Note: the PDK is modified. The flow below ran on IHP SG13G2 with a modified .lib file, in which the cells' delays, pin capacitances and power were randomly rescaled. The results are therefore not those of the original IHP SG13G2. The other PDK files (.lef, .gds, wire RC) are unchanged.

## src/rtl/slot_pkg.sv

```systemverilog
// Shared types and elaboration-time helpers for the slot machine core.
// Reel step sizes and the spin length are derived here.
package slot_pkg;

    typedef enum logic [1:0] {
        IDLE,
        SPIN,
        EVAL
    } state_t;

    function automatic int unsigned reel_step(input int unsigned i, input int unsigned reel_bits);
        return (2 * i + 1) % (1 << reel_bits);
    endfunction

    function automatic int unsigned spin_len(input int unsigned spin_cycles,
                                             input int unsigned num_reels,
                                             input int unsigned stagger);
        return spin_cycles + (num_reels - 1) * stagger;
    endfunction

endpackage

```

## src/rtl/slot_machine_core_if.sv

```systemverilog
// Board-side controls and display-side status of the slot machine core.
interface slot_machine_core_if #(
    parameter int unsigned NUM_REELS   = 3,
    parameter int unsigned REEL_BITS   = 2,
    parameter int unsigned CREDIT_BITS = 5
);
    logic                            load_en;
    logic [CREDIT_BITS-1:0]          load_value;
    logic                            withdraw;
    logic                            start;
    logic [NUM_REELS*REEL_BITS-1:0]  reels;
    logic [CREDIT_BITS-1:0]          credits;
    logic                            busy;
    logic                            win_valid;
    logic                            win;
    logic                            no_credit;
    logic                            saturated;

    modport master (
        output load_en, load_value, withdraw, start,
        input  reels, credits, busy, win_valid, win, no_credit, saturated
    );

    modport slave (
        input  load_en, load_value, withdraw, start,
        output reels, credits, busy, win_valid, win, no_credit, saturated
    );
endinterface

```

## src/rtl/slot_reel.sv

```systemverilog
// One reel: wrap-around symbol counter advancing by STEP when enabled.
module slot_reel #(
    parameter int unsigned REEL_BITS = 2,
    parameter int unsigned STEP      = 1
) (
    input  logic                 clk,
    input  logic                 clear,
    input  logic                 advance,
    output logic [REEL_BITS-1:0] value
);
    localparam logic [REEL_BITS-1:0] STEP_W = REEL_BITS'(STEP);

    logic [REEL_BITS-1:0] value_q, value_d;

    always_comb begin
        value_d = value_q;
        if (advance) begin
            value_d = value_q + STEP_W;
        end
    end

    always_ff @(posedge clk or posedge clear) begin
        if (clear) begin
            value_q <= '0;
        end else begin
            value_q <= value_d;
        end
    end

    assign value = value_q;
endmodule

```

## src/rtl/slot_machine_core.sv

```systemverilog
// Slot machine datapath: N staggered reels, saturating credit register
// and IDLE/SPIN/EVAL control with registered status outputs.
module slot_machine_core
    import slot_pkg::*;
#(
    parameter int unsigned NUM_REELS   = 3,
    parameter int unsigned REEL_BITS   = 2,
    parameter int unsigned CREDIT_BITS = 5,
    parameter int unsigned SPIN_CYCLES = 4,
    parameter int unsigned STAGGER     = 2,
    parameter int unsigned PAY_ALL     = 2,
    parameter int unsigned PAY_PAIR    = 0
) (
    input  logic               clk,
    input  logic               clear,
    slot_machine_core_if.slave bus
);
    localparam int unsigned T  = spin_len(SPIN_CYCLES, NUM_REELS, STAGGER);
    localparam int unsigned TW = $clog2(T + 1);
    localparam logic [TW-1:0] T_LAST = TW'(T - 1);
    localparam logic [CREDIT_BITS:0] PAY_ALL_W  = (CREDIT_BITS + 1)'(PAY_ALL);
    localparam logic [CREDIT_BITS:0] PAY_PAIR_W = (CREDIT_BITS + 1)'(PAY_PAIR);
    localparam logic [CREDIT_BITS:0] CREDIT_MAX = {1'b0, {CREDIT_BITS{1'b1}}};

    state_t                   state_q, state_d;
    logic                     start_q;
    logic [TW-1:0]            t_q, t_d;
    logic [CREDIT_BITS-1:0]   credits_q, credits_d;
    logic                     busy_q, busy_d;
    logic                     win_valid_q, win_valid_d;
    logic                     win_q, win_d;
    logic                     no_credit_q, no_credit_d;
    logic                     saturated_q, saturated_d;

    logic [NUM_REELS-1:0]           advance;
    logic [REEL_BITS-1:0]           reel_val [NUM_REELS];
    logic [NUM_REELS*REEL_BITS-1:0] reels_w;
    logic                           all_eq, any_adj, pair;
    logic                           start_edge;
    logic [CREDIT_BITS:0]           pay, sum;

    // Reel i keeps spinning for i*STAGGER clocks after reel 0 has stopped.
    for (genvar i = 0; i < NUM_REELS; i++) begin : g_reel
        localparam logic [TW-1:0] LIMIT = TW'(SPIN_CYCLES + i * STAGGER);

        assign advance[i] = (state_q == SPIN) && (t_q < LIMIT);

        slot_reel #(
            .REEL_BITS (REEL_BITS),
            .STEP      (reel_step(i, REEL_BITS))
        ) u_reel (
            .clk     (clk),
            .clear   (clear),
            .advance (advance[i]),
            .value   (reel_val[i])
        );

        assign reels_w[i*REEL_BITS +: REEL_BITS] = reel_val[i];
    end

    always_comb begin
        all_eq  = 1'b1;
        any_adj = 1'b0;
        for (int unsigned i = 1; i < NUM_REELS; i++) begin
            if (reel_val[i] != reel_val[0]) all_eq = 1'b0;
            if (reel_val[i] == reel_val[i-1]) any_adj = 1'b1;
        end
        pair = (PAY_PAIR != 0) && any_adj && !all_eq;
    end

    assign start_edge = bus.start & ~start_q;
    assign pay = all_eq ? PAY_ALL_W : (pair ? PAY_PAIR_W : '0);
    assign sum = {1'b0, credits_q} + pay;

    always_comb begin
        state_d     = state_q;
        t_d         = t_q;
        credits_d   = credits_q;
        win_d       = win_q;
        saturated_d = saturated_q;
        win_valid_d = 1'b0;
        no_credit_d = 1'b0;
        unique case (state_q)
            IDLE: begin
                if (bus.withdraw) begin
                    credits_d   = '0;
                    saturated_d = 1'b0;
                end else if (bus.load_en) begin
                    credits_d   = bus.load_value;
                    saturated_d = 1'b0;
                end else if (start_edge) begin
                    if (credits_q != '0) begin
                        credits_d = credits_q - 1'b1;
                        t_d       = '0;
                        win_d     = 1'b0;
                        state_d   = SPIN;
                    end else begin
                        no_credit_d = 1'b1;
                    end
                end
            end
            SPIN: begin
                t_d = t_q + 1'b1;
                if (t_q == T_LAST) begin
                    t_d     = '0;
                    state_d = EVAL;
                end
            end
            EVAL: begin
                if (sum > CREDIT_MAX) begin
                    credits_d   = '1;
                    saturated_d = 1'b1;
                end else begin
                    credits_d = sum[CREDIT_BITS-1:0];
                end
                win_d       = all_eq;
                win_valid_d = 1'b1;
                state_d     = IDLE;
            end
            default: state_d = IDLE;
        endcase
        busy_d = (state_d != IDLE);
    end

    always_ff @(posedge clk or posedge clear) begin
        if (clear) begin
            state_q     <= IDLE;
            start_q     <= 1'b0;
            t_q         <= '0;
            credits_q   <= '0;
            busy_q      <= 1'b0;
            win_valid_q <= 1'b0;
            win_q       <= 1'b0;
            no_credit_q <= 1'b0;
            saturated_q <= 1'b0;
        end else begin
            state_q     <= state_d;
            start_q     <= bus.start;
            t_q         <= t_d;
            credits_q   <= credits_d;
            busy_q      <= busy_d;
            win_valid_q <= win_valid_d;
            win_q       <= win_d;
            no_credit_q <= no_credit_d;
            saturated_q <= saturated_d;
        end
    end

    assign bus.reels     = reels_w;
    assign bus.credits   = credits_q;
    assign bus.busy      = busy_q;
    assign bus.win_valid = win_valid_q;
    assign bus.win       = win_q;
    assign bus.no_credit = no_credit_q;
    assign bus.saturated = saturated_q;
endmodule

```

## src/flat_wrapper.sv

```systemverilog
// flat-port wrapper written by rule: the top's interface ports become plain ports
module slot_machine_core_flat import slot_pkg::*;
#(
    parameter int unsigned NUM_REELS   = 3,
    parameter int unsigned REEL_BITS   = 2,
    parameter int unsigned CREDIT_BITS = 5,
    parameter int unsigned SPIN_CYCLES = 4,
    parameter int unsigned STAGGER     = 2,
    parameter int unsigned PAY_ALL     = 2,
    parameter int unsigned PAY_PAIR    = 0
)
  (clk, clear, bus_load_en, bus_load_value, bus_withdraw, bus_start, bus_reels, bus_credits, bus_busy, bus_win_valid, bus_win, bus_no_credit, bus_saturated);
  slot_machine_core_if #(.NUM_REELS(NUM_REELS), .REEL_BITS(REEL_BITS), .CREDIT_BITS(CREDIT_BITS)) bus_i ();
  input  logic clk;
  input  logic clear;
  input wire logic [$bits(bus_i.load_en)-1:0] bus_load_en;
  input wire logic [$bits(bus_i.load_value)-1:0] bus_load_value;
  input wire logic [$bits(bus_i.withdraw)-1:0] bus_withdraw;
  input wire logic [$bits(bus_i.start)-1:0] bus_start;
  output wire logic [$bits(bus_i.reels)-1:0] bus_reels;
  output wire logic [$bits(bus_i.credits)-1:0] bus_credits;
  output wire logic [$bits(bus_i.busy)-1:0] bus_busy;
  output wire logic [$bits(bus_i.win_valid)-1:0] bus_win_valid;
  output wire logic [$bits(bus_i.win)-1:0] bus_win;
  output wire logic [$bits(bus_i.no_credit)-1:0] bus_no_credit;
  output wire logic [$bits(bus_i.saturated)-1:0] bus_saturated;
  assign bus_i.load_en = bus_load_en;
  assign bus_i.load_value = bus_load_value;
  assign bus_i.withdraw = bus_withdraw;
  assign bus_i.start = bus_start;
  assign bus_reels = bus_i.reels;
  assign bus_credits = bus_i.credits;
  assign bus_busy = bus_i.busy;
  assign bus_win_valid = bus_i.win_valid;
  assign bus_win = bus_i.win;
  assign bus_no_credit = bus_i.no_credit;
  assign bus_saturated = bus_i.saturated;
  slot_machine_core #(.NUM_REELS(NUM_REELS), .REEL_BITS(REEL_BITS), .CREDIT_BITS(CREDIT_BITS), .SPIN_CYCLES(SPIN_CYCLES), .STAGGER(STAGGER), .PAY_ALL(PAY_ALL), .PAY_PAIR(PAY_PAIR)) u_core (.clk(clk), .clear(clear), .bus(bus_i));
endmodule
```

## config.mk

```make
export PLATFORM = ihp-sg13g2
export DESIGN_NAME = slot_machine_core_flat
export DESIGN_NICKNAME = d
export VERILOG_FILES = /design/src/rtl/slot_pkg.sv /design/src/rtl/slot_machine_core_if.sv /design/src/rtl/slot_reel.sv /design/src/rtl/slot_machine_core.sv /design/src/flat_wrapper.sv
export SDC_FILE = /design/constraint.sdc
export NUM_CORES = 1
export LEC_CHECK = 0
export ABC_CLOCK_PERIOD_IN_PS = 3330
export BUFFER_PORTS_ARGS = -buffer_cell sg13g2_buf_2
export CAP_MARGIN = 0
export CORE_MARGIN = 25
export CORE_UTILIZATION = 32
export DETAILED_ROUTE_END_ITERATION = 8
export LIB_FILES = /design/modified/sg13g2_stdcell_typ_1p20V_25C.lib
export PLACE_DENSITY = 0.5
export SLEW_MARGIN = 15
export SYNTH_ARGS = -nofsm -noshare
export SYNTH_HDL_FRONTEND = slang
export SYNTH_SLANG_ARGS = --single-unit
```

## constraint.sdc

```tcl
create_clock -name clk -period 3.33 [get_ports clk]
set_input_delay 0.333 -clock clk [delete_from_list [all_inputs] [get_ports clk]]
set_output_delay 0.333 -clock clk [all_outputs]
set_load 0.1 [all_outputs]
```

## ihp-sg13g2_excerpts/config.mk

```make
# Some lines of ihp-sg13g2/config.mk
# The design's config.mk overrides what is set with ?=.
export DONT_USE_CELLS += \
sg13g2_lgcp_1 \
sg13g2_sighold \
sg13g2_slgcp_1 \
sg13g2_dfrbp_2
export IO_PLACER_V ?= Metal2
export IO_PLACER_H ?= Metal3
export CORE_MARGIN ?= 17.5
export PLACE_DENSITY ?= 0.65
export MIN_ROUTING_LAYER    ?= Metal2
export MAX_ROUTING_LAYER    ?= Metal5
```

## ihp-sg13g2_excerpts/tech.lef

```lef
# Some lines of ihp-sg13g2/lef/sg13g2_tech.lef
LAYER Metal1
  TYPE ROUTING ;
  DIRECTION HORIZONTAL ;
  PITCH 0.42 ;
  WIDTH 0.16 ;
END Metal1
LAYER Metal2
  TYPE ROUTING ;
  DIRECTION VERTICAL ;
  PITCH 0.48 ;
  WIDTH 0.20 ;
END Metal2
LAYER Metal3
  TYPE ROUTING ;
  DIRECTION HORIZONTAL ;
  PITCH 0.42 ;
  WIDTH 0.20 ;
END Metal3
LAYER Metal4
  TYPE ROUTING ;
  DIRECTION VERTICAL ;
  PITCH 0.48 ;
  WIDTH 0.20 ;
END Metal4
LAYER Metal5
  TYPE ROUTING ;
  DIRECTION HORIZONTAL ;
  PITCH 0.42 ;
  WIDTH 0.20 ;
END Metal5
# Some lines of ihp-sg13g2/lef/sg13g2_stdcell.lef
SITE CoreSite
  CLASS CORE ;
  SIZE 0.48 BY 3.78 ;
END CoreSite
```

## ihp-sg13g2_excerpts/setRC.tcl

```tcl
# Some lines of ihp-sg13g2/setRC.tcl
# kohm/um and pF/um, for estimates until the routed wires are extracted.
set_layer_rc -layer Metal2 -resistance 2.53519E-03 -capacitance 1.69121E-04
set_layer_rc -layer Metal3 -resistance 1.54329E-03 -capacitance 1.82832E-04
set_layer_rc -layer Metal4 -resistance 6.31424E-04 -capacitance 1.66454E-04
set_layer_rc -layer Metal5 -resistance 6.84051E-04 -capacitance 8.57431E-05
set_wire_rc -signal -resistance 2.07259E-03 -capacitance 1.73072E-04
set_wire_rc -clock -resistance 2.48603E-03 -capacitance 1.44812E-04
```

## ihp-sg13g2_excerpts/modified/cells.lib

```liberty
/* Modified .lib (not the original IHP SG13G2 values) */
/* An excerpt, not the whole library; the values are the modified ones that the flow read. Cells:
   for some kinds of gate, the type with the most total area after synthesis of the first run. Some
   cells of the worst setup path after layout of the first run are included. Some of that path's
   arcs have their delay table, with only the index points near the path's slews and loads. Of an
   arc's conditions, only those that set its delay on the path are kept. The other tables are
   samples, cut to their first index points. Other cells, attributes and tables are omitted. */
/* /design/modified/sg13g2_stdcell_typ_1p20V_25C.lib (modified) */
library (sg13g2_stdcell_typ_1p20V_25C) {
  delay_model : table_lookup;
  capacitive_load_unit (1,pf);
  leakage_power_unit : "1pW";
  time_unit : "1ns";
  voltage_unit : "1V";
  nom_voltage : 1.2;
  power_lut_template (POWER_7x7ds1) {
    variable_1 : input_transition_time;
    variable_2 : total_output_net_capacitance;
  }
  lu_table_template (TIMING_DELAY_7x7ds1) {
    variable_1 : input_net_transition;
    variable_2 : total_output_net_capacitance;
  }
  power_lut_template (passive_POWER_7x1ds1) {
    variable_1 : input_transition_time;
  }
  cell (sg13g2_a21o_1) {
    area : 12.7008;
    pin (X) {
      direction : "output";
      function : "((A1*A2)+B1)";
      max_capacitance : 0.3;
      timing () {
        related_pin : "A2";
        timing_sense : positive_unate;
        timing_type : combinational;
        when : "!B1";
        cell_fall (TIMING_DELAY_7x7ds1) {
          index_1 ("0.0966, 0.174, 0.3294");
          index_2 ("0.001, 0.0234");
          values ( \
            "0.221431, 0.330863", \
            "0.257969, 0.369713", \
            "0.312497, 0.429358" \
          );
        }
      }
    }
    pin (A1) {
      direction : "input";
      capacitance : 0.0033698;
    }
    pin (A2) {
      direction : "input";
      capacitance : 0.0034811;
    }
    pin (B1) {
      direction : "input";
      capacitance : 0.00326322;
    }
  }
  cell (sg13g2_a21oi_1) {
    area : 9.072;
    cell_leakage_power : 99.595;
    pin (Y) {
      direction : "output";
      function : "!((A1*A2)+B1)";
      max_capacitance : 0.3;
      internal_power () {
        related_pin : "B1";
        rise_power (POWER_7x7ds1) {
          index_1 ("0.0186, 0.0966, 0.174");
          index_2 ("0.001, 0.0234, 0.039");
          values ( \
            "0.00262369, 0.00314717, 0.00309888", \
            "0.00255414, 0.00285601, 0.0029122", \
            "0.00273431, 0.00276645, 0.00283607" \
          );
        }
      }
    }
    pin (A1) {
      direction : "input";
      capacitance : 0.00373726;
    }
    pin (A2) {
      direction : "input";
      capacitance : 0.00378137;
    }
    pin (B1) {
      direction : "input";
      capacitance : 0.00356908;
    }
  }
  cell (sg13g2_a221oi_1) {
    area : 14.5152;
    pin (Y) {
      direction : "output";
      function : "!((A1*A2)+(B1*B2)+C1)";
      max_capacitance : 0.3;
      timing () {
        related_pin : "A2";
        timing_sense : negative_unate;
        timing_type : combinational;
        when : "(A1 * B1 * !B2 * !C1)";
        cell_rise (TIMING_DELAY_7x7ds1) {
          index_1 ("0.0186, 0.0966");
          index_2 ("0.0234, 0.039");
          values ( \
            "0.534709, 0.765255", \
            "0.587669, 0.818563" \
          );
        }
      }
    }
    pin (A1) {
      direction : "input";
      capacitance : 0.00367852;
    }
    pin (A2) {
      direction : "input";
      capacitance : 0.00372306;
    }
    pin (B1) {
      direction : "input";
      capacitance : 0.00362642;
    }
    pin (B2) {
      direction : "input";
      capacitance : 0.00374553;
    }
    pin (C1) {
      direction : "input";
      capacitance : 0.00354132;
    }
  }
  cell (sg13g2_and4_1) {
    area : 14.5152;
    cell_leakage_power : 183.81;
    pin (X) {
      direction : "output";
      function : "(A*B*C*D)";
      max_capacitance : 0.3;
      timing () {
        related_pin : "A";
        timing_sense : positive_unate;
        timing_type : combinational;
        cell_rise (TIMING_DELAY_7x7ds1) {
          index_1 ("0.0186, 0.0966, 0.174");
          index_2 ("0.001, 0.0234");
          values ( \
            "0.167261, 0.289075", \
            "0.211474, 0.334297", \
            "0.247585, 0.371756" \
          );
        }
      }
    }
    pin (A) {
      direction : "input";
      capacitance : 0.00251196;
    }
    pin (B) {
      direction : "input";
      capacitance : 0.00264554;
    }
    pin (C) {
      direction : "input";
      capacitance : 0.00264066;
    }
    pin (D) {
      direction : "input";
      capacitance : 0.0026491;
    }
  }
  cell (sg13g2_buf_1) {
    area : 7.2576;
    cell_leakage_power : 153.341;
    pin (X) {
      direction : "output";
      function : "A";
      max_capacitance : 0.3;
      timing () {
        related_pin : "A";
        timing_sense : positive_unate;
        timing_type : combinational;
        cell_rise (TIMING_DELAY_7x7ds1) {
          index_1 ("0.0186, 0.0966");
          index_2 ("0.001, 0.0234, 0.039");
          values ( \
            "0.0596411, 0.138378, 0.190669", \
            "0.0995692, 0.179074, 0.23145" \
          );
        }
      }
    }
    pin (A) {
      direction : "input";
      capacitance : 0.00289714;
    }
  }
  cell (sg13g2_dfrbpq_1) {
    area : 48.9888;
    cell_leakage_power : 500.306;
    pin (Q) {
      direction : "output";
      function : "IQ";
      max_capacitance : 0.3;
      timing () {
        related_pin : "CLK";
        timing_sense : non_unate;
        timing_type : rising_edge;
        cell_fall (TIMING_DELAY_7x7ds1) {
          index_1 ("0.0186, 0.0966");
          index_2 ("0.001, 0.0234, 0.039, 0.0648");
          values ( \
            "0.236056, 0.319951, 0.372908, 0.460314", \
            "0.293598, 0.377685, 0.430853, 0.518213" \
          );
        }
      }
    }
    pin (CLK) {
      direction : "input";
      capacitance : 0.00252041;
      internal_power () {
        rise_power (passive_POWER_7x1ds1) {
          index_1 ("0.0186, 0.0966, 0.174");
          values ( \
            "0.012041, 0.0116199, 0.0116487" \
          );
        }
      }
    }
    pin (D) {
      direction : "input";
      capacitance : 0.00129185;
    }
    pin (RESET_B) {
      direction : "input";
      capacitance : 0.00462886;
    }
    ff (IQ,IQN) {
      clear : "RESET_B'";
      clocked_on : "CLK";
      next_state : "D";
    }
  }
  cell (sg13g2_inv_1) {
    area : 5.4432;
    cell_leakage_power : 55.4428;
    pin (Y) {
      direction : "output";
      function : "!(A)";
      max_capacitance : 0.3;
      timing () {
        related_pin : "A";
        timing_sense : negative_unate;
        timing_type : combinational;
        cell_rise (TIMING_DELAY_7x7ds1) {
          index_1 ("0.0186, 0.0966, 0.174");
          index_2 ("0.001, 0.0234");
          values ( \
            "0.0269398, 0.111215", \
            "0.0521818, 0.166866", \
            "0.0647917, 0.210949" \
          );
        }
      }
    }
    pin (A) {
      direction : "input";
      capacitance : 0.00260938;
    }
  }
  cell (sg13g2_nand2b_1) {
    area : 9.072;
    cell_leakage_power : 168.49;
    pin (Y) {
      direction : "output";
      function : "!(!A_N*B)";
      max_capacitance : 0.3;
    }
    pin (A_N) {
      direction : "input";
      capacitance : 0.00273546;
    }
    pin (B) {
      direction : "input";
      capacitance : 0.00369095;
    }
  }
  cell (sg13g2_nand4_1) {
    area : 10.8864;
    pin (Y) {
      direction : "output";
      function : "!(A*B*C*D)";
      max_capacitance : 0.3;
      timing () {
        related_pin : "D";
        timing_sense : negative_unate;
        timing_type : combinational;
        cell_fall (TIMING_DELAY_7x7ds1) {
          index_1 ("0.6408, 1.263");
          index_2 ("0.001, 0.0234");
          values ( \
            "0.228913, 0.5153", \
            "0.279042, 0.648482" \
          );
        }
      }
    }
    pin (A) {
      direction : "input";
      capacitance : 0.00350266;
    }
    pin (B) {
      direction : "input";
      capacitance : 0.00367261;
    }
    pin (C) {
      direction : "input";
      capacitance : 0.00369547;
    }
    pin (D) {
      direction : "input";
      capacitance : 0.00365919;
    }
  }
  cell (sg13g2_nor2_1) {
    area : 7.2576;
    cell_leakage_power : 87.8989;
    pin (Y) {
      direction : "output";
      function : "!(A+B)";
      max_capacitance : 0.3;
      timing () {
        related_pin : "A";
        timing_sense : negative_unate;
        timing_type : combinational;
        cell_rise (TIMING_DELAY_7x7ds1) {
          index_1 ("0.0186, 0.0966, 0.174");
          index_2 ("0.001, 0.0234");
          values ( \
            "0.0444648, 0.183292", \
            "0.0695472, 0.216282", \
            "0.0831761, 0.245068" \
          );
        }
      }
    }
    pin (A) {
      direction : "input";
      capacitance : 0.00367922;
    }
    pin (B) {
      direction : "input";
      capacitance : 0.00353206;
    }
  }
  cell (sg13g2_o21ai_1) {
    area : 9.072;
    cell_leakage_power : 168.431;
    pin (Y) {
      direction : "output";
      function : "!((A1+A2)*B1)";
      max_capacitance : 0.3;
      timing () {
        related_pin : "A1";
        timing_sense : negative_unate;
        timing_type : combinational;
        cell_rise (TIMING_DELAY_7x7ds1) {
          index_1 ("0.0186, 0.0966, 0.174");
          index_2 ("0.001, 0.0234, 0.039");
          values ( \
            "0.070852, 0.237045, 0.350843", \
            "0.101069, 0.271394, 0.385492", \
            "0.120717, 0.300791, 0.415307" \
          );
        }
      }
      internal_power () {
        related_pin : "B1";
        rise_power (POWER_7x7ds1) {
          index_1 ("0.0186, 0.0966, 0.174");
          index_2 ("0.001, 0.0234");
          values ( \
            "0.0017434, 0.00227209", \
            "0.00158552, 0.00202911", \
            "0.00173816, 0.0018802" \
          );
        }
      }
    }
    pin (A1) {
      direction : "input";
      capacitance : 0.00401214;
    }
    pin (A2) {
      direction : "input";
      capacitance : 0.00397531;
    }
    pin (B1) {
      direction : "input";
      capacitance : 0.00381946;
    }
  }
  cell (sg13g2_or3_1) {
    area : 12.7008;
    cell_leakage_power : 154.842;
    pin (X) {
      direction : "output";
      function : "(A+B+C)";
      max_capacitance : 0.3;
      timing () {
        related_pin : "B";
        timing_sense : positive_unate;
        timing_type : combinational;
        cell_fall (TIMING_DELAY_7x7ds1) {
          index_1 ("0.0966, 0.174");
          index_2 ("0.001, 0.0234");
          values ( \
            "0.200028, 0.296355", \
            "0.226776, 0.325128" \
          );
        }
      }
    }
    pin (A) {
      direction : "input";
      capacitance : 0.00259423;
    }
    pin (B) {
      direction : "input";
      capacitance : 0.00252763;
    }
    pin (C) {
      direction : "input";
      capacitance : 0.00240308;
    }
  }
  cell (sg13g2_xnor2_1) {
    area : 14.5152;
    cell_leakage_power : 194.767;
    pin (Y) {
      direction : "output";
      function : "!(A^B)";
      max_capacitance : 0.3;
      timing () {
        related_pin : "A";
        timing_sense : non_unate;
        timing_type : combinational;
        cell_rise (TIMING_DELAY_7x7ds1) {
          index_1 ("0.0186, 0.0966");
          index_2 ("0.001, 0.0234, 0.039");
          values ( \
            "0.0658193, 0.225562, 0.33438", \
            "0.0991447, 0.264485, 0.373744" \
          );
        }
      }
    }
    pin (A) {
      direction : "input";
      capacitance : 0.00573423;
    }
    pin (B) {
      direction : "input";
      capacitance : 0.00519008;
    }
  }
}
```

The following results are with the modified .lib, not the original.
After elaboration in Yosys (flattened, before gate mapping)
Cells that the tools add are included.
- bits in registers: 23
- logic and storage cells: 85
- output and inout port bits: 16
- input port bits: 10
- $add $sub $neg: 6
- reduce and logical (&&, ||, !) cells: 12
- bitwise gates (word level): 2
- muxes and demuxes: 36
- order comparisons: 4
- equal/unequal tests: 13
- operators by type and width (kind ; count):
    5-bit two-way mux ; 5
    4-bit two-way mux ; 5
    1-bit two-way mux ; 15
    2-bit two-way mux ; 6
    5-bit one-hot mux with 2 select lines ; 1
    5-bit AND reduction ; 2
    4-bit by 3-bit < comparator with 1-bit output (second input constant) ; 2
    4-bit by 3-bit inequality test with 1-bit output (second input constant) ; 2
    4-bit one-hot mux with 2 select lines ; 1
    5-bit by 6-bit adder with 6-bit output ; 1
    6-bit by 5-bit > comparator with 1-bit output (second input constant) ; 1
    2-bit by 1-bit inequality test with 1-bit output (second input constant) ; 3
    3-bit AND reduction ; 2
    2-bit nonzero test ; 3
    5-bit nonzero test ; 1
    5-bit by 1-bit subtractor with 5-bit output (second input constant) ; 1
    2-bit by 1-bit adder with 2-bit output (second input constant) ; 2
    4-bit by 1-bit adder with 4-bit output (second input constant) ; 1
    4-bit by 3-bit equality test with 1-bit output (second input constant) ; 1
    4-bit < comparator (second input constant) ; 1
    2-bit inequality test ; 2
    2-bit inequality test (second input constant) ; 2
    1-bit one-hot mux with 2 select lines ; 2
    2-bit one-hot mux with 2 select lines ; 1
    8 further kinds ; 10

Logic depth before layout (Yosys ltp)
Gate-level depths: netlist of the first run.
- depth in word-level cells: 8
- depth in mapped cells: 7
- mapped depth without buffers: 6

By module
A second synthesis of the first run with hierarchy kept.
- cells, all modules: 149
- area, all modules: 2284.1 sq um
- by module, submodules not included (module ; times used ; cells an instance ; area an instance (sq um) ; sequential area each (sq um)):
    slot_machine_core ; 1 ; 131 ; 1855.9 ; 832.8
    slot_reel at u_core.g_reel[0].u_reel ... ; 2 ; 6 ; 143.3 ; 98.0
    slot_reel at u_core.g_reel[1].u_reel ; 1 ; 6 ; 141.5 ; 98.0

Worst setup path after synthesis of the first run
OpenSTA, ideal clock, no wires.
- kind: register -> register
- start point: register u_core.g_reel[2].u_reel.value_q[0]
- end point: register u_core.credits_q[0] (netlist: u_core.bus.credits[0])
- setup time: 0.221 ns
- arrival: 2.321 ns
- data required time: 3.109 ns
- buffers on the path: 0
- period minus slack after synthesis: 2.542 ns
- setup slack: 0.788 ns
- stages on the path, launching flop included: 6
- path through: dfrbpq_1 > nand3_1 > a221oi_1 > nand4_1 > a21o_1 > a22oi_1
- longest elaborated chain between the ends: 7
- ends and longest elaborated chain (what ; line ; RTL):
    start, declared ; slot_reel.sv:13 ; logic [REEL_BITS-1:0] value_q, value_d;
    start signal, assigned ; slot_reel.sv:26 ; value_q <= value_d;
    2-bit inequality test ; slot_machine_core.sv:65 ; if (reel_val[i] != reel_val[0]) all_eq = 1'b0;
    1-bit two-way mux ; slot_machine_core.sv:65 ;
    2-bit two-way mux ; slot_machine_core.sv:72 ; assign pay = all_eq ? PAY_ALL_W : (pair ? PAY_PAIR_W : '0);
    5-bit by 6-bit adder with 6-bit output ; slot_machine_core.sv:73 ; assign sum = {1'b0, credits_q} + pay;
    6-bit by 5-bit > comparator with 1-bit output ; slot_machine_core.sv:110 ; if (sum > CREDIT_MAX) begin
    5-bit two-way mux ; slot_machine_core.sv:110 ;
    5-bit one-hot mux with 2 select lines ; slot_machine_core.sv:83 ; unique case (state_q)
    end signal, assigned ; slot_machine_core.sv:140 ; credits_q <= credits_d;
    end, declared ; slot_machine_core.sv:28 ; logic [CREDIT_BITS-1:0] credits_q, credits_d;
Every way passes these cells.
A chain may end at the register's enable or synchronous reset.

Worst setup path in the final report of the first run
Same ends and word-level chain as after synthesis.

The excerpt's cells in the synthesized netlist of the first run
- instances and area (cell type ; count ; area of all instances (sq um)):
    dfrbpq_1 ; 23 ; 1126.7
    a21oi_1 ; 13 ; 117.9
    o21ai_1 ; 13 ; 117.9
    nand2b_1 ; 9 ; 81.6
    nor2_1 ; 10 ; 72.6
    xnor2_1 ; 5 ; 72.6
    a221oi_1 ; 4 ; 58.1
    inv_1 ; 9 ; 49.0
    a21o_1 ; 2 ; 25.4
    or3_1 ; 2 ; 25.4
    buf_1 ; 3 ; 21.8
    nand4_1 ; 2 ; 21.8
    and4_1 ; 1 ; 14.5
    types not in the excerpt (12) ; 42 ; 402.7
    all cells ; 138 ; 2208.0

Cell delays on the worst setup path of the routed design of the first run
Extracted parasitics: loads include the wires, and delays are computed at the effective capacitance, not at the whole load.
- kind: register -> register
- clock arrival at the launching flip-flop: 0.2415 ns
- arc by arc (cell type ; arc ; edge in and out ; input wire delay (ns) ; input transition (ns) ; fanout ; load capacitance (pF) ; arc delay (ns)):
    dfrbpq_1 ; CLK -> Q ; rise -> fall ; 0.0000 ; 0.0525 ; 5 ; 0.0247 ; 0.3494
    or3_1 ; B -> X ; fall -> fall ; 0.0001 ; 0.1248 ; 2 ; 0.0101 ; 0.2492
    a221oi_1 ; A2 -> Y ; fall -> rise ; 0.0001 ; 0.0706 ; 6 ; 0.0319 ; 0.6953
    nand4_1 ; D -> Y ; rise -> fall ; 0.0004 ; 0.7516 ; 2 ; 0.0113 ; 0.3760
    a21o_1 ; A2 -> X ; fall -> fall ; 0.0001 ; 0.2556 ; 1 ; 0.0052 ; 0.3082
    a22oi_1 ; B1 -> Y ; fall -> rise ; 0.0000 ; 0.0619 ; 1 ; 0.0018 ; 0.1325
- arrival: 2.3529 ns
- data required time: 3.3718 ns
- setup slack: 1.0189 ns

The following results are with the modified .lib, not the original.
==> results of run 1 <==
[layout by cell type, fill, tap and decap left out]
master / instances
nand4_1: 2
a21oi_2: 1
nor2b_1: 3
buf_1: 8
buf_2: 25
xor2_1: 3
or2_1: 2
or3_1: 2
a221oi_1: 4
nand3_1: 9
nor3_1: 6
and3_1: 1
nand2b_1: 9
a21oi_1: 13
a21o_1: 2
nand3b_1: 1
xnor2_1: 5
nor4_1: 1
dfrbpq_1: 23
a22oi_1: 3
buf_4: 5
inv_1: 10
o21ai_1: 13
nand2_1: 11
and4_1: 1
nor2_1: 10
[layer usage]
layer	vias up	track usage [%]	routed length (microns)
Metal5	-	0	0
Metal1	571	-	-
Metal3	12	5.84	1980
Metal2	494	9.75	2600
Metal4	0	0	36
[stage by stage]
step	instances	hold slack, ps	power (mW)	instance area, sq um	util (%)
finish	173	211	1.39	2530	38.7
global route	173	198	1.47	2530	38.7
CTS	173	205	1.40	2530	38.7
detailed placement	167	427	1.28	2460	37.5
global placement	167	428	1.28	2460	37.5
floorplan	138	382	1.15	2210	-
[state kept, by name, indices dropped and copies added (netlist names)]
signal	count
u_core.bus.saturated	1
u_core.start_q	1
u_core.bus.no_credit	1
u_core.g_reel.u_reel.value	6
u_core.bus.busy	1
u_core.bus.win	1
u_core.state_q	2
u_core.bus.credits	5
u_core.bus.win_valid	1
u_core.t_q	4
[critical path: cells and delay by family (launching register included)]
| family | cells | cell delay (ps) |
|---|---|---|
| DFF | 1 | 350 |
| and+or+nand+nor | 2 | 630 |
| AOI/OAI and AO/OA | 3 | 1140 |
[cell type report]
class / count / share of cell area (%)
multi-input combinational: 102 / 39.3
clock inverter: 1 / 0.215
clock buffer: 5 / 2.86
sequential: 23 / 44.5
timing repair buffer: 33 / 11.2
inverter: 9 / 1.93
[power by group through the flow]
stage	combinational, mW	clock (mW)	sequential (mW)
2_1_floorplan	0.239	0	0.914
3_5_place_dp	0.616	0	0.666
4_1_cts	0.619	0.124	0.660
6_report	0.612	0.121	0.660
5_1_grt	0.660	0.136	0.674
3_3_place_gp	0.618	0	0.664
[cell families (layout without fill, tap and decap cells)]
family / count (synthesis) / after routing / share of synthesized area (%)
AOI/OAI and AO/OA: 36 / 36 / 16.6
xor gates and xnor gates: 8 / 8 / 5.26
buffers and inverters: 13 / 48 / 3.86
DFF: 23 / 23 / 51.0
and+or+nand+nor: 58 / 58 / 23.3
[synthesized netlist by cell type]
cell type  instances
nor4_1             1
nand2_1           11
nor2b_1            3
dfrbpq_1          23
a22oi_1            3
nor2_1            10
inv_1              9
a221oi_1           4
a21o_1             2
o21ai_1           13
nand2b_1           9
buf_1              3
buf_4              1
xor2_1             3
nand3_1            9
nor3_1             6
or3_1              2
a21oi_2            1
a21oi_1           13
or2_1              2
nand4_1            2
and4_1             1
and3_1             1
xnor2_1            5
nand3b_1           1
[worst max-delay path by stage]
stage | from | to | cells after the start
after floorplan | u_core.g_reel[2].u_reel.value[0]$_DFFE_PP0P_ | u_core.bus.credits[0]$_DFFE_PP0P_ | 5
after global routing | u_core.g_reel[1].u_reel.value[0]$_DFFE_PP0P_ | u_core.bus.credits[0]$_DFFE_PP0P_ | 5
final | u_core.g_reel[2].u_reel.value[0]$_DFFE_PP0P_ | u_core.bus.credits[0]$_DFFE_PP0P_ | 5
after global placement | u_core.g_reel[1].u_reel.value[0]$_DFFE_PP0P_ | u_core.bus.credits[0]$_DFFE_PP0P_ | 5
after CTS | u_core.g_reel[2].u_reel.value[0]$_DFFE_PP0P_ | u_core.bus.credits[0]$_DFFE_PP0P_ | 5
after detailed placement | u_core.g_reel[0].u_reel.value[0]$_DFFE_PP0P_ | u_core.bus.credits[0]$_DFFE_PP0P_ | 5
==> flow_summary_export.csv, run 1 <==
group,metric,value,unit
outcome,outcome,"finished, final reports clean",
pwr,cellInternalPower,0.795,mW
synthesis,synth_top_area_share,51.0,%
pwr,comb_power_share,43.9,%
timing,rsz0062_at_grt,"no",
worst_hold_path,hp-start,"bus_start",
synthesis,ys_seq_area_share,51.0,%
clock_tree,postCtsSetupBuffers,0,
clock_tree,cts_tree,"built",
clock_tree,cts_root_buf,"buf_4",
worst_hold_path,min_to,"u_core.start_q$_DFF_PP0_",
routing,vias,1077,
pwr,power-per-cell-area,549,nW/um^2
setup_path,required,3370,ps
global_route,grt_pass1_wl,7440,microns
setup_path,r2r_slack,1020,ps
timing,final-hold-violation-count,0,
run,maxCapViolCount,0,
routing,drcViolationCount,0,
timing,slew_headroom,70.0,%
setup_path,rr_worst_depth,5,
timing,setup_violations,0,
synthesis,synth.avg_cell_area,16.0,sq um
timing,fin_crit_sh,69.4,%
finish,seqCellArea,1130,sq um
placement,dp_hpwl,3580,microns
timing,worst_pin_slew,752,ps
pwr,p_seq_share,47.4,%
floorplan,num_io_pins,26,
setup_path,critPathKind,"flip-flop to flip-flop",
clock_tree,cts.sinks,23,
synthesis,synth_area,2210,sq um
setup_path,timing.rr.start,"u_core.g_reel[2].u_reel.value[0]$_DFFE_PP0P_",
setup_path,cp-start-kind,"flip-flop",
finish,insertedDiodeCount,0,
synthesis,synth-seq-cells,23,
pwr,switching_power,0.597,mW
floorplan,rows,21,
finish,fin_nets,184,
pwr,p_clk_share,8.7,%
clock_tree,clock_latency,250,ps
setup_path,slowest_stage,"a221oi_1",
synthesis,yosys_warnings,1,
setup_path,cp-end-kind,"flip-flop",
finish,fill_cells,442,
timing,drv_fanout,0,
synthesis,synthCells,138,
clock_tree,cts_hold_buffers,0,
worst_hold_path,min_path_cells,1,
finish,drive_gt1_share,17.9,%
floorplan,tap_cells,0,
setup_path,path_cells,"or3_1 > a221oi_1 > nand4_1 > a21o_1 > a22oi_1",
pwr,p_leak,304,nW
clock_tree,numCtsBuffers,5,
finish,multi_input_area,996,sq um
setup_path,slowest_delay,700,ps
finish,syn2layout_area_growth,14.8,%
global_route,grt_overflow,0,
floorplan,fp.dieH,133,microns
setup_path,cp_data_arrival_time,2350,ps
timing,drv_slew,0,
routing,wl_per_cell,26.7,microns
setup_path,reg2reg_to,"u_core.bus.credits[0]$_DFFE_PP0P_",
routing,drt-total-wl,4610,microns
floorplan,start_util,33.7,%
routing,drt_iter0_markers,56,
placement,gp_congestion,0.500,
synthesis,synthTopCellsByArea,"dfrbpq_1 (51%), a21oi_1 (5.3%), o21ai_1 (5.3%)",
placement,portBuffers,25,
synthesis,synth_cell_types,25,
timing,setup_ws,1020,ps
timing,layout_min_cycle_time,2310,ps
clock_tree,cts_buffer_depth,2,
clock_tree,cts_max_level,2,
worst_hold_path,hp-class,"input port to flip-flop",
global_route,track_usage,3.79,%
routing,ant_nets,0,
routing,dr.pass1.iters,2,
timing,fmax,433,MHz
synthesis,yosysTopAreaCell,"dfrbpq_1",
floorplan,coreArea,6550,sq um
pwr,ir_drop,0.00292,V
floorplan,die_x,133,microns
timing,timing.setup.tns,0,ps
global_route,grt_pass1_vias,1148,
floorplan,die-area,17700,sq um
synthesis,syn-num-nets,148,
pwr,netSwitchingFraction,42.9,%
setup_path,crit_fanout,6,
global_route,antenna_found_initial,0,
routing,routed_via_density,6.23,
placement,post-place-ws,1110,ps
clock_tree,clk_pin_slew_worst_paths,60,ps
timing,fin_skew,7.22,ps
global_route,grt_max_degree,9,
clock_tree,ctsResizeCount,0,
Note: power is estimated with default switching activity, not from simulation.
==> run 2: changes to the inputs <==
ABC_CLOCK_PERIOD_IN_PS = 2200   (was 3330)
clock period = 2.2 ns   (was 3.33 ns; I/O delays follow)
The following results are with the modified .lib, not the original.
==> flow_summary_export.csv, run 2 (same netlist as run 1, synthesis figures left out) <==
group,metric,value,unit
clock_tree,cts_buffer_depth,2,
finish,drive_gt1_share,23.2,%
setup_path,rr_worst_depth,5,
clock_tree,clock_latency,250,ps
worst_hold_path,hp-class,"input port to flip-flop",
routing,wl_per_cell,25.6,microns
floorplan,rows,21,
routing,drt_iter0_markers,65,
setup_path,cp_data_arrival_time,2050,ps
setup_path,r2r_slack,180,ps
finish,final_common_cell,"buf_2",
floorplan,tap_cells,0,
placement,place_inst,170,
timing,fin_skew,5.96,ps
finish,largest_reg_flops,6,
timing,final-hold-violation-count,0,
global_route,globalRoutemetal4Util,0,%
global_route,antenna_found_initial,0,
floorplan,die_x,133,microns
worst_hold_path,min_path_cells,1,
pwr,p_total,2.14,mW
global_route,top_usage_layer,"Metal2",
worst_hold_path,hp-start,"bus_start",
clock_tree,ctsResizeCount,0,
timing,worst_pin_slew,497,ps
global_route,grt_overflow,0,
clock_tree,cts_max_level,2,
finish,fill_cells,444,
floorplan,coreArea,6550,sq um
outcome,outcome,"finished, final reports clean",
clock_tree,cts_hold_buffers,0,
routing,drt-total-wl,4530,microns
setup_path,reg2reg_to,"u_core.bus.credits[0]$_DFFE_PP0P_",
run,maxCapViolCount,0,
clock_tree,cts.sinks,23,
finish,syn2layout_area_growth,17.3,%
routing,ant_nets,0,
pwr,p_leak,301,nW
finish,final_cell_mix,"buf_2 (25), dfrbpq_1 (14), a21oi_1 (13), o21ai_1 (13)",
global_route,grt_pass1_vias,1080,
clock_tree,cts_root_buf,"buf_4",
global_route,grt_pass1_wl,7140,microns
setup_path,cp-start-kind,"flip-flop",
timing,fmax,495,MHz
finish,final_cells,177,
clock_tree,numCtsBuffers,5,
floorplan,start_util,33.7,%
setup_path,timing.rr.start,"u_core.g_reel[0].u_reel.value[0]$_DFFE_PP0P_",
worst_hold_path,min_to,"u_core.start_q$_DFF_PP0_",
routing,vias,1099,
timing,rsz0062_at_grt,"no",
clock_tree,postCtsSetupBuffers,0,
placement,dp_hpwl,3630,microns
floorplan,num_io_pins,26,
pwr,ir_drop,0.00244,V
clock_tree,clk_pin_slew_worst_paths,60,ps
setup_path,cp-end-kind,"flip-flop",
finish,fin_nets,187,
floorplan,fp.dieH,133,microns
floorplan,die-area,17700,sq um
setup_path,critPathKind,"flip-flop to flip-flop",
finish,insertedDiodeCount,0,
setup_path,crit_fanout,5,
global_route,track_usage,3.67,%
placement,gp_congestion,0.500,
timing,setup_violations,0,
global_route,grt_max_degree,9,
timing,layout_min_cycle_time,2020,ps
global_route,grtUsagemetal2,9.77,%
placement,portBuffers,25,
clock_tree,cts_tree,"built",
timing,drv_slew,0,
timing,fin_crit_sh,91.8,%
global_route,grt_use_metal3,5.40,%
routing,routed_via_density,6.21,
routing,dr.pass1.iters,6,
setup_path,required,2230,ps
timing,drv_fanout,0,
timing,slew_headroom,80.2,%
pwr,power-per-cell-area,826,nW/um^2
routing,drcViolationCount,0,
run 2: cell count changes in the layout (fill, tap and decap cells not counted):
cell / before / now
dfrbpq_2: 0 / 9
buf_1: 8 / 11
nor4_2: 0 / 1
nor4_1: 1 / 0
dfrbpq_1: 23 / 14
inv_1: 10 / 11
run 2: power breakdown:
group / switching [mW] / total [mW] / internal, mW
sequential: 0.130 / 1.01 / 0.884
clock: 0.0939 / 0.182 / 0.0874
combinational: 0.682 / 0.942 / 0.260
run 2: worst max path at each step:
stage                                                       from                                 to  cells past startpoint
floorplan           u_core.g_reel[2].u_reel.value[0]$_DFFE_PP0P_  u_core.bus.credits[0]$_DFFE_PP0P_                      5
global placement    u_core.g_reel[0].u_reel.value[0]$_DFFE_PP0P_  u_core.bus.credits[0]$_DFFE_PP0P_                      5
detailed placement  u_core.g_reel[0].u_reel.value[0]$_DFFE_PP0P_  u_core.bus.credits[0]$_DFFE_PP0P_                      5
CTS                 u_core.g_reel[2].u_reel.value[0]$_DFFE_PP0P_  u_core.bus.credits[0]$_DFFE_PP0P_                      5
global route        u_core.g_reel[0].u_reel.value[0]$_DFFE_PP0P_  u_core.bus.credits[0]$_DFFE_PP0P_                      5
finish              u_core.g_reel[0].u_reel.value[0]$_DFFE_PP0P_  u_core.bus.credits[0]$_DFFE_PP0P_                      5
run 2: critical path: stages (launching register included):
cell and delay (ps):
dfrbpq_2 330, or3_1 230, a221oi_1 500, nand4_1 300, a21o_1 290, a22oi_1 150
run 2: layout make-up:
cell class                      count  area (sq um)  area share, %
Timing Repair Buffer               36           307           11.8
Inverter                            9          49.0           1.89
Clock inverter                      2          10.9          0.420
Multi-Input combinational cell    102          1010           38.9
Clock buffer                        5          72.6           2.80
Sequential cell                    23          1140           44.1
run 2: metrics by stage:
stage / area [sq um] / utilization [%] / setup WS, ps / TNS (ps) / hold WS, ps
after CTS: 2590 / 39.5 / 186 / 0 / 87.1
final: 2590 / 39.5 / 180 / 0 / 93.1
after global routing: 2590 / 39.5 / 3.59 / 0 / 72.8
after global placement: 2510 / 38.2 / 267 / 0 / 358
after floorplan: 2240 / - / -36.4 / -36.4 / 269
after detailed placement: 2510 / 38.2 / 220 / 0 / 361
run 2: routing by layer:
| layer | routed length [microns] | up-vias |
|---|---|---|
| Metal5 | 0 | - |
| Metal4 | 73 | 2 |
| Metal3 | 1900 | 24 |
| Metal2 | 2550 | 491 |
| Metal1 | - | 582 |
==> run 3: changes to the inputs <==
CORE_MARGIN = not set   (was 25)
The following results are with the modified .lib, not the original.
==> flow_summary_export.csv, run 3 (same netlist as run 1, synthesis figures left out) <==
group,metric,value,unit
finish,fin_nets,188,
floorplan,num_io_pins,26,
clock_tree,clock_latency,250,ps
timing,rsz0062_at_grt,"no",
pwr,p_leak,300,nW
worst_hold_path,hp-class,"input port to flip-flop",
pwr,power-per-cell-area,823,nW/um^2
timing,fmax,508,MHz
placement,gp_congestion,0.454,
floorplan,coreArea,6550,sq um
timing,setup_ws,232,ps
timing,fin_crit_sh,89.4,%
pwr,p_total,2.14,mW
clock_tree,ctsResizeCount,0,
clock_tree,cts_hold_buffers,0,
floorplan,die-area,13900,sq um
global_route,grt_overflow,0,
setup_path,cp_top_family,"simple AND/OR/NAND/NOR gates",
timing,drv_slew,0,
timing,slew_headroom,87.1,%
placement,post-place-ws,273,ps
floorplan,fp.dieH,118,microns
global_route,track_usage,4.72,%
setup_path,required,2170,ps
clock_tree,postCtsSetupBuffers,0,
placement,portBuffers,25,
floorplan,die_x,118,microns
finish,syn2layout_area_growth,17.8,%
run,maxCapViolCount,0,
floorplan,tap_cells,0,
routing,wl_per_cell,24.9,microns
setup_path,crit_fanout,7,
pwr,ir_drop,0.00820,V
routing,vias,1090,
routing,routed_via_density,6.09,
clock_tree,cts_max_level,2,
global_route,antenna_found_initial,0,
timing,worst_pin_slew,325,ps
setup_path,slowest_stage,"dfrbpq_1",
timing,fin_skew,10.9,ps
finish,largest_reg_flops,6,
timing,layout_min_cycle_time,1970,ps
routing,dr.pass1.iters,4,
floorplan,start_util,33.7,%
clock_tree,cts_tree,"built",
placement,dp_hpwl,3480,microns
finish,final_common_cell,"buf_2",
outcome,outcome,"finished, final reports clean",
timing,timing.setup.tns,0,ps
floorplan,rows,21,
finish,drive_gt1_share,22.9,%
clock_tree,cts.sinks,23,
routing,drcViolationCount,0,
routing,drt-total-wl,4460,microns
global_route,grt_pass1_vias,1149,
clock_tree,cts_buffer_depth,2,
setup_path,slowest_delay,410,ps
finish,insertedDiodeCount,0,
clock_tree,numCtsBuffers,5,
setup_path,path_cells,"nor4_2 > nand2_1 > a21oi_2 > nor2_1 > a221oi_1",
clock_tree,clk_pin_slew_worst_paths,60,ps
clock_tree,cts_root_buf,"buf_4",
timing,final-hold-violation-count,0,
global_route,grt_pass1_wl,7240,microns
routing,ant_nets,0,
setup_path,critPathKind,"flip-flop to flip-flop",
setup_path,crit_buf_inv,0,
timing,holdWs,92.2,ps
timing,drv_fanout,0,
setup_path,cp_data_arrival_time,1940,ps
finish,final_cell_mix,"buf_2 (25), dfrbpq_1 (14), a21oi_1 (13), o21ai_1 (13)",
setup_path,cp-end-kind,"flip-flop",
routing,drt_iter0_markers,82,
setup_path,cp-start-kind,"flip-flop",
global_route,grt_max_degree,9,
timing,setup_violations,0,
==> run 3: metal layers <==
layer | vias up | track usage (%) | routed length (microns)
Metal5 | - | 0 | 0
Metal4 | 0 | 0.103 | 53
Metal3 | 9 | 7.07 | 1900
Metal2 | 496 | 12.4 | 2510
Metal1 | 585 | - | -
==> run 3: where the power goes <==
| group | switching (mW) | internal (mW) | total, mW |
|---|---|---|---|
| registers | 0.136 | 0.884 | 1.02 |
| clock network | 0.0946 | 0.0889 | 0.184 |
| logic | 0.679 | 0.259 | 0.939 |
| total | 0.910 | 1.23 | 2.14 |
==> run 3: worst reg2reg max path, stage by stage, from the launching register on <==
cell and delay (ps):
dfrbpq_1 410, nor4_2 300, nand2_1 290, a21oi_2 290, nor2_1 130, a221oi_1 290
==> run 3: final cells by class <==
| type | count | area, sq um |
|---|---|---|
| Clock buffer | 5 | 72.6 |
| Clock inverter | 3 | 16.3 |
| Fill cell | 431 | 3950 |
| Inverter | 9 | 49.0 |
| Multi-Input combinational cell | 102 | 1010 |
| Sequential cell | 23 | 1140 |
| Timing Repair Buffer | 37 | 314 |
==> run 3: worst paths after layout <==
kind / startpoint / end / slack [ps] / cells after the start
min: bus_start / u_core.start_q$_DFF_PP0_ / 90 / 1
max reg2reg: u_core.bus.credits[0]$_DFFE_PP0P_ / u_core.bus.credits[2]$_DFFE_PP0P_ / 230 / 5
max: u_core.bus.credits[0]$_DFFE_PP0P_ / u_core.bus.credits[2]$_DFFE_PP0P_ / 230 / 5
max in group asynchronous: clear / u_core.bus.win_valid$_DFF_PP0_ / 1320 / 4
min reg2reg: u_core.g_reel[1].u_reel.value[1]$_DFFE_PP0P_ / u_core.g_reel[1].u_reel.value[1]$_DFFE_PP0P_ / 450 / 1
min in group asynchronous: clear / u_core.g_reel[1].u_reel.value[0]$_DFFE_PP0P_ / 570 / 3
==> run 3: through the flow <==
stage / area (sq um) / cells / util, %
after floorplan: 2240 / 138 / -
after global placement: 2510 / 171 / 38.3
after detailed placement: 2510 / 171 / 38.3
after CTS: 2600 / 179 / 39.7
after global routing: 2600 / 179 / 39.7
final: 2600 / 179 / 39.7
